[src/rtl/light_mode_ctrl_pkg.sv]
// rtl/light_mode_ctrl_pkg.sv - shared mode encodings and rate defaults for the rear-light controller
package light_mode_ctrl_pkg;

  typedef enum logic [1:0] {
    MODE_OFF  = 2'b00,
    MODE_ON   = 2'b01,
    MODE_FAST = 2'b10,
    MODE_SLOW = 2'b11
  } mode_t;

  localparam int RATE_W       = 4;
  localparam int RATE_MIN     = 1;
  localparam int RATE_MAX     = 15;
  localparam int FAST_INIT    = 4;
  localparam int SLOW_INIT    = 8;
  localparam int HOLD_BEATS   = 16;
  localparam int REPEAT_BEATS = 4;

  // Mode sequence stepped by the next button; SLOW wraps back to OFF.
  function automatic mode_t next_mode(input mode_t m);
    case (m)
      MODE_OFF:  return MODE_ON;
      MODE_ON:   return MODE_FAST;
      MODE_FAST: return MODE_SLOW;
      default:   return MODE_OFF;
    endcase
  endfunction

endpackage

[src/rtl/light_mode_ctrl_button_press.sv]
// rtl/light_mode_ctrl_button_press.sv - button edge detect with optional hold/repeat (LIGHT_MODE_CTRL_AUTO_REPEAT_EN)
module button_press #(
  parameter bit REPEAT_EN    = 1'b0,
  parameter int HOLD_BEATS   = 16,
  parameter int REPEAT_BEATS = 4
) (
  input  logic clk,
  input  logic rst,
  input  logic level,
  input  logic beat,
  input  logic clear,
  output logic press
);

  logic prev_q;
  logic edge_hit;

  // Previous sample starts at 1 so a button held through reset release does not fire.
  always_ff @(posedge clk or negedge rst) begin
    if (!rst) prev_q <= 1'b1;
    else      prev_q <= level;
  end

  assign edge_hit = level & ~prev_q;

`ifdef LIGHT_MODE_CTRL_AUTO_REPEAT_EN
  if (REPEAT_EN) begin : g_rep
    localparam int CNT_W = $clog2(HOLD_BEATS + 1);
    localparam logic [CNT_W-1:0] FIRE_AT = CNT_W'(HOLD_BEATS - 1);
    localparam logic [CNT_W-1:0] RELOAD  = CNT_W'(HOLD_BEATS - REPEAT_BEATS);

    logic             armed_q;
    logic [CNT_W-1:0] cnt_q;
    logic             synth;

    // Counter reaching FIRE_AT on a beat means this beat completes the hold or repeat interval.
    assign synth = armed_q & level & ~clear & beat & (cnt_q == FIRE_AT);

    // Arm on a real edge, count beats while held, reload after each synthetic press.
    always_ff @(posedge clk or negedge rst) begin
      if (!rst) begin
        armed_q <= 1'b0;
        cnt_q   <= '0;
      end else if (!level || clear) begin
        armed_q <= 1'b0;
        cnt_q   <= '0;
      end else if (edge_hit) begin
        armed_q <= 1'b1;
        cnt_q   <= '0;
      end else if (armed_q && beat) begin
        cnt_q <= synth ? RELOAD : cnt_q + 1'b1;
      end
    end

    assign press = edge_hit | synth;
  end else begin : g_norep
    logic unused_rep;
    assign unused_rep = beat ^ clear;
    assign press      = edge_hit;
  end
`else
  localparam int unused_cfg = HOLD_BEATS + REPEAT_BEATS + int'(REPEAT_EN);
  logic unused_rep;
  assign unused_rep = beat ^ clear;
  assign press      = edge_hit;
`endif

endmodule

[src/rtl/light_mode_ctrl.sv]
// rtl/light_mode_ctrl.sv - rear-light mode FSM with saturating blink rates (LIGHT_MODE_CTRL_AUTO_REPEAT_EN)
module light_mode_ctrl
  import light_mode_ctrl_pkg::*;
#(
  parameter int RATE_W       = light_mode_ctrl_pkg::RATE_W,
  parameter int RATE_MIN     = light_mode_ctrl_pkg::RATE_MIN,
  parameter int RATE_MAX     = light_mode_ctrl_pkg::RATE_MAX,
  parameter int FAST_INIT    = light_mode_ctrl_pkg::FAST_INIT,
  parameter int SLOW_INIT    = light_mode_ctrl_pkg::SLOW_INIT,
  parameter int HOLD_BEATS   = light_mode_ctrl_pkg::HOLD_BEATS,
  parameter int REPEAT_BEATS = light_mode_ctrl_pkg::REPEAT_BEATS
) (
  input  logic              clk,
  input  logic              rst,
  input  logic              faster,
  input  logic              slower,
  input  logic              next,
  input  logic              beat,
  output logic [1:0]        mode,
  output logic [RATE_W-1:0] fast_rate,
  output logic [RATE_W-1:0] slow_rate,
  output logic              cfg_strobe
);

`ifdef LIGHT_MODE_CTRL_AUTO_REPEAT_EN
  localparam bit REP_EN = 1'b1;
`else
  localparam bit REP_EN = 1'b0;
`endif

  localparam logic [RATE_W-1:0] RMIN  = RATE_W'(RATE_MIN);
  localparam logic [RATE_W-1:0] RMAX  = RATE_W'(RATE_MAX);
  localparam logic [RATE_W-1:0] FINIT = RATE_W'(FAST_INIT);
  localparam logic [RATE_W-1:0] SINIT = RATE_W'(SLOW_INIT);

  logic next_p;
  logic faster_p;
  logic slower_p;

  mode_t             mode_q, mode_n;
  logic [RATE_W-1:0] fast_q, fast_n;
  logic [RATE_W-1:0] slow_q, slow_n;
  logic              strobe_q, strobe_n;

  // Saturating single step; a step at the limit returns the value unchanged.
  function automatic logic [RATE_W-1:0] step_rate(input logic [RATE_W-1:0] r, input logic up);
    if (up) return (r >= RMAX) ? r : r + 1'b1;
    else    return (r <= RMIN) ? r : r - 1'b1;
  endfunction

  button_press #(.REPEAT_EN(1'b0), .HOLD_BEATS(HOLD_BEATS), .REPEAT_BEATS(REPEAT_BEATS)) u_next (
    .clk(clk), .rst(rst), .level(next), .beat(beat), .clear(1'b0), .press(next_p)
  );

  // A held rate button loses its repeat when the other one is held or the mode changes.
  button_press #(.REPEAT_EN(REP_EN), .HOLD_BEATS(HOLD_BEATS), .REPEAT_BEATS(REPEAT_BEATS)) u_faster (
    .clk(clk), .rst(rst), .level(faster), .beat(beat), .clear(slower | next_p), .press(faster_p)
  );

  button_press #(.REPEAT_EN(REP_EN), .HOLD_BEATS(HOLD_BEATS), .REPEAT_BEATS(REPEAT_BEATS)) u_slower (
    .clk(clk), .rst(rst), .level(slower), .beat(beat), .clear(faster | next_p), .press(slower_p)
  );

  // State register: mode, both rates and the change strobe.
  always_ff @(posedge clk or negedge rst) begin
    if (!rst) begin
      mode_q   <= MODE_OFF;
      fast_q   <= FINIT;
      slow_q   <= SINIT;
      strobe_q <= 1'b0;
    end else begin
      mode_q   <= mode_n;
      fast_q   <= fast_n;
      slow_q   <= slow_n;
      strobe_q <= strobe_n;
    end
  end

  // Next state: next wins over rate presses, opposing rate presses cancel.
  always_comb begin
    mode_n = mode_q;
    fast_n = fast_q;
    slow_n = slow_q;
    if (next_p) begin
      mode_n = next_mode(mode_q);
    end else if (faster_p ^ slower_p) begin
      if (mode_q == MODE_FAST)      fast_n = step_rate(fast_q, faster_p);
      else if (mode_q == MODE_SLOW) slow_n = step_rate(slow_q, faster_p);
    end
    strobe_n = (mode_n != mode_q) | (fast_n != fast_q) | (slow_n != slow_q);
  end

  // Outputs straight from the registers.
  always_comb begin
    mode       = mode_q;
    fast_rate  = fast_q;
    slow_rate  = slow_q;
    cfg_strobe = strobe_q;
  end

endmodule

[config.mk]
export PLATFORM = asap7
export DESIGN_NAME = light_mode_ctrl
export DESIGN_NICKNAME = d
export VERILOG_FILES = /design/src/rtl/light_mode_ctrl_pkg.sv /design/src/rtl/light_mode_ctrl_button_press.sv /design/src/rtl/light_mode_ctrl.sv
export SDC_FILE = /design/constraint.sdc
export NUM_CORES = 1
export LEC_CHECK = 0
export ABC_AREA = 0
export BUFFER_PORTS_ARGS = -buffer_cell BUFx2_ASAP7_75t_R
export CELL_PAD_IN_SITES_DETAIL_PLACEMENT = 0
export CELL_PAD_IN_SITES_GLOBAL_PLACEMENT = 1
export CORE_UTILIZATION = 46
export CORNER = TC
export DETAILED_ROUTE_END_ITERATION = 12
export PLACE_DENSITY_LB_ADDON = 0.25
export RECOVER_POWER = 100
export SLEW_MARGIN = 30
export SYNTH_ARGS = -nofsm -noshare
export SYNTH_HDL_FRONTEND = slang
export SYNTH_SLANG_ARGS = --single-unit
[constraint.sdc]
# times in ps, capacitances in fF
create_clock -name clk -period 293 [get_ports clk]
set_input_delay 29.3 -clock clk [delete_from_list [all_inputs] [get_ports clk]]
set_output_delay 29.3 -clock clk [all_outputs]
set_load 10 [all_outputs]
After elaboration in Yosys (flattened, before gate mapping)
Cells that the tools add are included.

Register bits after elaboration: 14. Latch bits: 0. Bits in writable memories: 0. ROM bits: 0. Bits of input ports: 6. Output and inout port bits: 11. Logic and storage cells: 46. Memories: 0.

$add $sub $neg: 4. Multipliers: 0. Divide/modulo/power cells: 0. Magnitude comparators: 4. Equality and inequality tests: 6. Shift-type cells: 0. Mux-type cells: 15. Bitwise gates (word level): 9. Reduce and logical (&&, ||, !) cells: 1.

Operators with widths (number): 4-bit two-way mux (13); 4-bit by 1-bit adder with 4-bit output (second input constant) (2); 4-bit >= comparator (second input constant) (2); 4-bit by 1-bit less-or-equal comparator with 1-bit output (second input constant) (2); 4-bit inequality test (2); 4-bit by 1-bit subtractor with 4-bit output (second input constant) (2); 2-bit case mux with 3 select lines (1); 2-bit == test (second input constant) (2); 1-bit bitwise AND (3); 1-bit inverter (3); 2-bit by 1-bit == test with 1-bit output (second input constant) (1); 2-bit zero test (1); 2-bit two-way mux (1); 2-bit inequality test (1); 1-bit OR (2); 1-bit XOR (1).

Depth between registers and ports, before layout
Gate-level depths: netlist (run 1).

Word-level depth: 9. Depth in mapped cells: 5.

Cells and area by module
A second synthesis (run 1) with hierarchy kept.

Cells, all modules: 115. Area total of the unflattened synthesis: 14.784 µm².

By module, submodules not included: light_mode_ctrl (times used 1, cells each 106, area an instance 13.078 µm²); button_press (times used 3, cells each 3, area an instance 0.569 µm²).

Least setup slack after synthesis (run 1)
No wires, ideal clock.

Kind: register to register. From: register fast_q[1] (netlist: fast_rate[1]). To: register strobe_q (netlist: cfg_strobe). Setup time: 21.5 ps. Arrival: 224.5 ps. Required time: 271.5 ps. Setup slack: 47.0 ps. Cell stages (with the launch flop): 5. Path buffers: 0. Period minus slack after synthesis: 246.0 ps. Cells stage by stage: DFFASRHQNx1 INVx1 OR4x1 AND4x1 AO221x1.

Word-level cells in the longest chain between the ends: 9.

Ends and longest elaborated chain: from (decl) (RTL line light_mode_ctrl.sv:41) `logic [RATE_W-1:0] fast_q, fast_n;`; from (signal assigned) (RTL line light_mode_ctrl.sv:73) `fast_q <= fast_n;`; 4-bit by 1-bit subtractor with 4-bit output, or another cell as far along (RTL line light_mode_ctrl.sv:48) `else return (r <= RMIN) ? r : r - 1'b1;`; 4-bit two-way mux (on tied branches) (RTL line light_mode_ctrl.sv:48, light_mode_ctrl.sv:47); 4-bit two-way mux (RTL line light_mode_ctrl.sv:47) `if (up) return (r >= RMAX) ? r : r + 1'b1;`; 4-bit two-way mux (RTL line light_mode_ctrl.sv:87) `if (mode_q == MODE_FAST) fast_n = step_rate(fast_q, faster_p);`; 4-bit two-way mux (RTL line light_mode_ctrl.sv:86) `end else if (faster_p ^ slower_p) begin`; 4-bit two-way mux (RTL line light_mode_ctrl.sv:84) `if (next_p) begin`; 4-bit inequality test * (RTL line light_mode_ctrl.sv:90) `strobe_n = (mode_n != mode_q) | (fast_n != fast_q) | (slow_n != slow_q);`; 1-bit OR * (2 in series) (RTL line light_mode_ctrl.sv:90); named net strobe_n (RTL line light_mode_ctrl.sv:43) `logic strobe_q, strobe_n;`; to (signal assigned) (RTL line light_mode_ctrl.sv:75) `strobe_q <= strobe_n;`; to (decl) (RTL line light_mode_ctrl.sv:43).

The timed path passes the listed nets; every way through them passes the cells marked *.

Worst setup path after layout (run 1)
From: register u_faster.prev_q. To: register slow_q[3] (netlist: slow_rate[3]).

Word-level cells in the longest chain between the ends: 7.

Ends and longest elaborated chain: from (decl) (RTL line light_mode_ctrl_button_press.sv:15) `logic prev_q;`; from (signal assigned) (RTL line light_mode_ctrl_button_press.sv:21) `else prev_q <= level;`; 1-bit inverter * (RTL line light_mode_ctrl_button_press.sv:24) `assign edge_hit = level & ~prev_q;`; 1-bit bitwise AND * (RTL line light_mode_ctrl_button_press.sv:24); 4-bit two-way mux (RTL line light_mode_ctrl.sv:47); 4-bit two-way mux (RTL line light_mode_ctrl.sv:88) `else if (mode_q == MODE_SLOW) slow_n = step_rate(slow_q, faster_p);`; 4-bit two-way mux (RTL line light_mode_ctrl.sv:87); 4-bit two-way mux * (RTL line light_mode_ctrl.sv:86); 4-bit two-way mux * (RTL line light_mode_ctrl.sv:84); to (signal assigned) (RTL line light_mode_ctrl.sv:74) `slow_q <= slow_n;`; to (decl) (RTL line light_mode_ctrl.sv:42) `logic [RATE_W-1:0] slow_q, slow_n;`.

Mark *: on every way between the ends. The rest lies on a longest branch, timed or not.

==> metrics.md, run 1 <==
| Metric | Value |
|---|---|
| Crit-path cells | AND2x2, XNOR2x1, OR5x1, AOI22x1 |
| Max_cap viols | 0 |
| Final #Nets | 140 |
| Hold Vio Cnt, Final | 0 |
| RSZ-0062 raised after global routing | false |
| All-layer global routing usage | 5.95% |
| Cts repair resizes | 0 |
| Multi-input combinational cell area | 8.35 um^2 |
| Gpl congestion | a little under 0.5 |
| WP buf/inv | 0 |
| Number of diodes | 0 |
| # DRC | 0 |
| Pleak | 11.5 nW |
| CTS Buf Count | 3 |
| Top post-synthesis cells by count | DFFASRHQNx1, INVx1, AND4x1, OA21x2 |
| Final worst-path cycle share | between 80% and 90% |
| I/O Buffers | 15 |
| Ys async rst share | 100% |
| Final clock skew | 2.56 ps |
| Starting density of the core | 49.0% |
| Die Width | roughly 7.7 um |
| Boundary Pins | 17 |
| Vias per cell | 6.35 |
| Clock Latency Late Sink | 42 ps |
| Fin worst setup slack | 40.3 ps |
| Final wirelength | approximately 270 um |
| Syn Inst Count | around 100 |
| Detailed Route Iter0 Violations | 32 |
| Critical path type | flip-flop to flip-flop |
| Reg area | ~5.3 um^2 |
| Seq/Total Area, Yosys | roughly 35% |
| Via Count | 1092 |
| Share of cells above drive strength 1 | approximately 36% |
| Wire per inst | between 1.5 and 2 um |
| Placed cell areas | 17.4 um^2 |
| Rows | 20 |
| IR drop worst, VDD | 8700 uV |
| #FFs+latches synth | 14 |
| Worst-Margin Slew | 78.1 ps |
| Largest net degree at the start of global routing | 15 |
| Layout Area Growth over Synthesis | 18.4% |
| CP endpoint kind | flip-flop |
| Final Total Pwr | 0.332 mW |
| Final HPWL DP | around 200 um |
| Drt pass-1 iters | 4 |
| Fin area | roughly 18 um^2 |
| Clock network fraction of total power | around 8.5% |
| CP delay by family, top | simple AND/OR/NAND/NOR gates |
| Crit path largest cell delay | 69 ps |
| Slew HR | between 70% and 80% |
| Synth warn | 1 |
| Power share of the sequential group | 32.2% |
| Post-synth top area share | 35.3% |
| CTS tree | built |
| Slowest stage cell, crit path | DFFASRHQNx1 |
| Worst-path clk slew | ~25 ps |
| Startpoint Class | flip-flop |
| FMAX | 3960 MHz |
| Logic pwr share | 59.2% |
| Power per cell area | 18700 nW/um^2 |
| Synth area leader | DFFASRHQNx1 |
| Net Switching | 0.175 mW |
| Htree depth | 1 |
| Core box area | between 30 and 40 um^2 |
| Area of the mapped netlist | ~15 um^2 |
| Unique cell type count in the Yosys netlist | 33 |
| Most common cell in the netlist | DFFASRHQNx1 |
| Sinks on Clock Net | 14 |
| Critical path arrival | roughly 280 ps |
| Crit-path max FO | 12 |
| CTS root buffer | BUFx2 |
| Setup tns final | 0 ps |
| Pint | 0.157 mW |
| Vias in the first global route | 1030 |
| Synth Flop Type | DFFASRHQNx1 |
| Synth area leaders | DFFASRHQNx1, OA31x2, XNOR2x2 |
| Final worst path period need | 253 ps |
| Number of routed nets with antenna violations | 0 |
| Hold Crit Class | input pin to flip-flop |
| CP Data Required Time | 319 ps |
| Place WS | 49.6 ps |
| Final setup vio count | 0 |
| Status | complete, no violations |
| GRT overflow | 0 |
| Syn avg cell area | 0.149 um^2 |
| First-pass GRT wire length | 463 um |
| Fill count | 170 |
| Clk buf depth | 2 |
| Net Sw Frac | 52.7% |
| Die area | 59.5 um^2 |
| Die height | 7.71 um |
| Cts hold-fix bufs | 4 |
| Setup bufs post-CTS | 0 |
| Fin. max-slew vios | 0 |
[worst reg2reg max path: cells and delay by family (launching register included)]
kind            cells  stage delay, ps
compound gates      1              16
xor+xnor            1              49
simple gates        2             102
flops               1              69
[worst paths after layout]
path | start | end | slack (ps) | depth (start not counted)
worst min register to register | fast_rate[2] | fast_rate[3] | 70 | 1
worst max register to register | u_faster.prev_q | slow_rate[3] | 40 | 4
min in group asynchronous | rst | fast_rate[3] | 3 | 2
worst min-delay path | slower | u_slower.prev_q | 3 | 2
max in group asynchronous | rst | u_slower.prev_q | 247 | 2
worst max-delay path | u_faster.prev_q | slow_rate[3] | 40 | 4
[power groups by stage]
| stage | registers (mW) | clock network, mW | logic (mW) |
|---|---|---|---|
| 2_1_floorplan | 0.0925 | 0 | 0.188 |
| 3_3_place_gp | 0.110 | 0 | 0.195 |
| 3_5_place_dp | 0.110 | 0 | 0.196 |
| 4_1_cts | 0.108 | 0.0287 | 0.198 |
| 5_1_grt | 0.109 | 0.0306 | 0.203 |
| 6_report | 0.107 | 0.0284 | 0.197 |
[layer usage]
layer | up-vias | track usage, % | wire length (um)
M1 | 428 | - | -
M2 | 580 | 13.8 | 102
M3 | 72 | 11.7 | 135
M4 | 12 | 1.68 | 28
M5 | 0 | 1.93 | 7
M6 | 0 | 0 | 0
M7 | - | 0 | 0
[state kept, by name (all words and copies together), names as in the netlist]
| name | count |
|---|---|
| u_slower.prev_q | 1 |
| slow_rate | 4 |
| fast_rate | 4 |
| cfg_strobe | 1 |
| mode | 2 |
| u_next.prev_q | 1 |
| u_faster.prev_q | 1 |
[cells in the final DEF, fill, tap and decap left out]
master,instances
AO211x2,1
BUFx2,23
AO32x1,1
XNOR2x1,1
OR4x1,5
AND5x1,2
AND2x2,5
DFFASRHQNx1,14
AOI211x1,2
AO221x1,2
OAI22x1,2
TIEHIx1,14
AO21x1,2
OR3x1,3
AOI21x1,1
OA31x2,4
OA211x2,2
OA21x2,6
BUFx3,2
NOR2x1,1
NAND2x1,3
AOI22x1,1
AND3x1,5
XNOR2x2,4
AO31x2,1
NOR3x1,2
OAI21x1,1
INVx1,11
AND4x1,6
OR5x1,5
[area by class of cell]
type	instances	share of cell area, %
well taps	40	6.56
multi-input cells	68	47.0
tie cells	14	3.45
repair buffers	22	9.19
clock buffers	3	1.23
flip-flops and latches	14	29.9
inverters	11	2.71
[through the flow]
step	utilization [%]	std cells	hold WS, ps
after floorplan	-	114	2.63
after global placement	56.8	165	35.9
after detailed placement	56.8	165	36.2
after CTS	58.5	172	2.67
after global routing	58.0	172	1.18
final	58.0	172	2.55
[cells by family (layout without fill, tap and decap cells)]
logic type / after synthesis / after routing / share of synthesized area [%]
other: 1 / 14 / 0.291
and+or+nand+nor: 37 / 37 / 25.3
AOI/OAI and AO/OA: 26 / 26 / 25.2
xor gates and xnor gates: 5 / 5 / 5.44
buffers and inverters: 18 / 36 / 8.35
DFF: 14 / 14 / 35.3
No activity file was read; power rests on OpenSTA's default activity.
==> run 2: changes to the inputs <==
==> constraint.sdc (replaced) <==
# times in ps, capacitances in fF
create_clock -name clk -period 293 [get_ports clk]
set_input_delay 73.25 -clock clk [delete_from_list [all_inputs] [get_ports clk]]
set_output_delay 73.25 -clock clk [all_outputs]
set_load 10 [all_outputs]
==> metrics.md, run 2 (synthesized netlist as in run 1, its figures left out) <==
| Metric | Value |
|---|---|
| # DRC | 0 |
| Hold worst-path end | u_slower.prev_q |
| Commonest non-fill, non-tap cell in the layout | BUFx2 |
| Gpl congestion | slightly below 0.5 |
| Critical path arrival | a little over 200 ps |
| All-layer global routing usage | 5.97% |
| Final HPWL DP | around 220 um |
| Final #Nets | 136 |
| Detailed Route Iter0 Violations | 42 |
| Die height | just under 8 um |
| Rows | 20 |
| Die Width | 7.71 um |
| Share of cells above drive strength 1 | 36.7% |
| First-pass GRT wire length | 459 um |
| Final worst-path cycle share | a little over nine tenths |
| Max_cap viols | 0 |
| FMAX | 3590 MHz |
| Cts repair resizes | 0 |
| GRT overflow | 0 |
| Clk buf depth | 2 |
| Cts hold-fix bufs | 0 |
| Slew HR | between 70% and 80% |
| Startpoint Class | flip-flop |
| Worst reg2reg setup slack | 40 ps |
| Crit-path max FO | 5 |
| RSZ-0062 raised after global routing | false |
| Final worst path period need | about 280 ps |
| Final setup vio count | 0 |
| Worst-Margin Slew | 76.6 ps |
| IR drop worst, VDD | 8070 uV |
| Via Count | 1138 |
| Hold Crit Class | input pin to flip-flop |
| Layout Area Growth over Synthesis | 16.7% |
| Die area | ~60 um^2 |
| Worst-path clk slew | roughly 25 ps |
| R2r startpoint | u_faster.prev_q |
| Drt pass-1 iters | 2 |
| Commonest cells after routing, fill and taps aside | BUFx2, DFFASRHQNx1, TIEHIx1, INVx1 |
| Number of diodes | 0 |
| Final wirelength | 280 um |
| Fin area | 17.5 um^2 |
| CP Data Required Time | 220 ps |
| Placed cell areas | roughly 17 um^2 |
| Fin. max-slew vios | 0 |
| Hold Vio Cnt, Final | 0 |
| Final clock skew | 2.84 ps |
| Setup bufs post-CTS | 0 |
| Core box area | around 31 um^2 |
| CTS tree | built |
| CTS Buf Count | 3 |
| Critical path type | flip-flop to output pin |
| Worst reg2reg path depth | 4 |
| Vias per cell | 6.77 |
| CP endpoint kind | output pin |
| Worst Hold Launch | slower |
| Boundary Pins | 17 |
| CTS root buffer | BUFx2 |
| Setup tns final | 0 ps |
| Power per cell area | 19000 nW/um^2 |
| Htree depth | 1 |
| Clock Latency Late Sink | ~42 ps |
| Largest net degree at the start of global routing | 15 |
| Wire per inst | between 1.5 and 2 um |
| Starting density of the core | 49.0% |
| Fill count | 180 |
| Vias in the first global route | 1034 |
| Reg-to-Reg End | slow_rate[3] |
| Number of routed nets with antenna violations | 0 |
| Sinks on Clock Net | 14 |
| Status | complete, no violations |
| I/O Buffers | 15 |
| Hold path cells | 1 |
| Pleak | 11.3 nW |
run 2: cell types whose count changed in the layout (fill, tap and decap cells not counted), sizes merged:
cell	before	now
BUF	25	21
run 2: how the worst max path moves through the flow:
| stage | start | to | slack, ps |
|---|---|---|---|
| detailed placement | faster | slow_rate[3] | 28 |
| finish | mode[0] | mode[0] | 14 |
| global placement | faster | slow_rate[3] | 29 |
| CTS | fast_rate[1] | fast_rate[1] | 18 |
| floorplan | fast_rate[1] | cfg_strobe | 47 |
| global route | mode[0] | mode[0] | 6 |
run 2: critical path, stage by stage, from the launching register on:
cell and delay [ps]:
DFFASRHQNx1 83, INVx1 33, BUFx2 46
run 2: metrics by stage:
stage,util (%),power (mW),std cells,hold WS [ps],setup slack [ps]
6_report,57.2,0.333,168,30.7,14.3
5_1_grt,57.2,0.344,168,27.3,6.11
4_1_cts,57.5,0.334,168,29.9,17.9
3_5_place_dp,56.8,0.307,165,71.3,28.2
3_3_place_gp,56.8,0.305,165,70.9,29.0
2_1_floorplan,-,0.281,114,46.6,47.0
run 2: layout make-up:
class	instances	area [um^2]	area share (%)
Clock buffer	3	0.219	1.25
Inverter	11	0.525	3.00
Multi-Input combinational cell	68	8.35	47.7
Sequential cell	14	5.31	30.3
Tap cell	40	1.17	6.66
Tie cell	14	0.612	3.49
Timing Repair Buffer	18	1.34	7.65
run 2: metal layers:
layer	global-route usage, %	wire (um)
M5	1.86	8
M6	0	0
M3	12.4	142
M2	12.9	103
M7	0	0
M4	1.96	26
run 2: power by group:
group          switching [mW]  internal, mW
sequential             0.0303        0.0763
clock                  0.0175        0.0106
combinational           0.128        0.0699
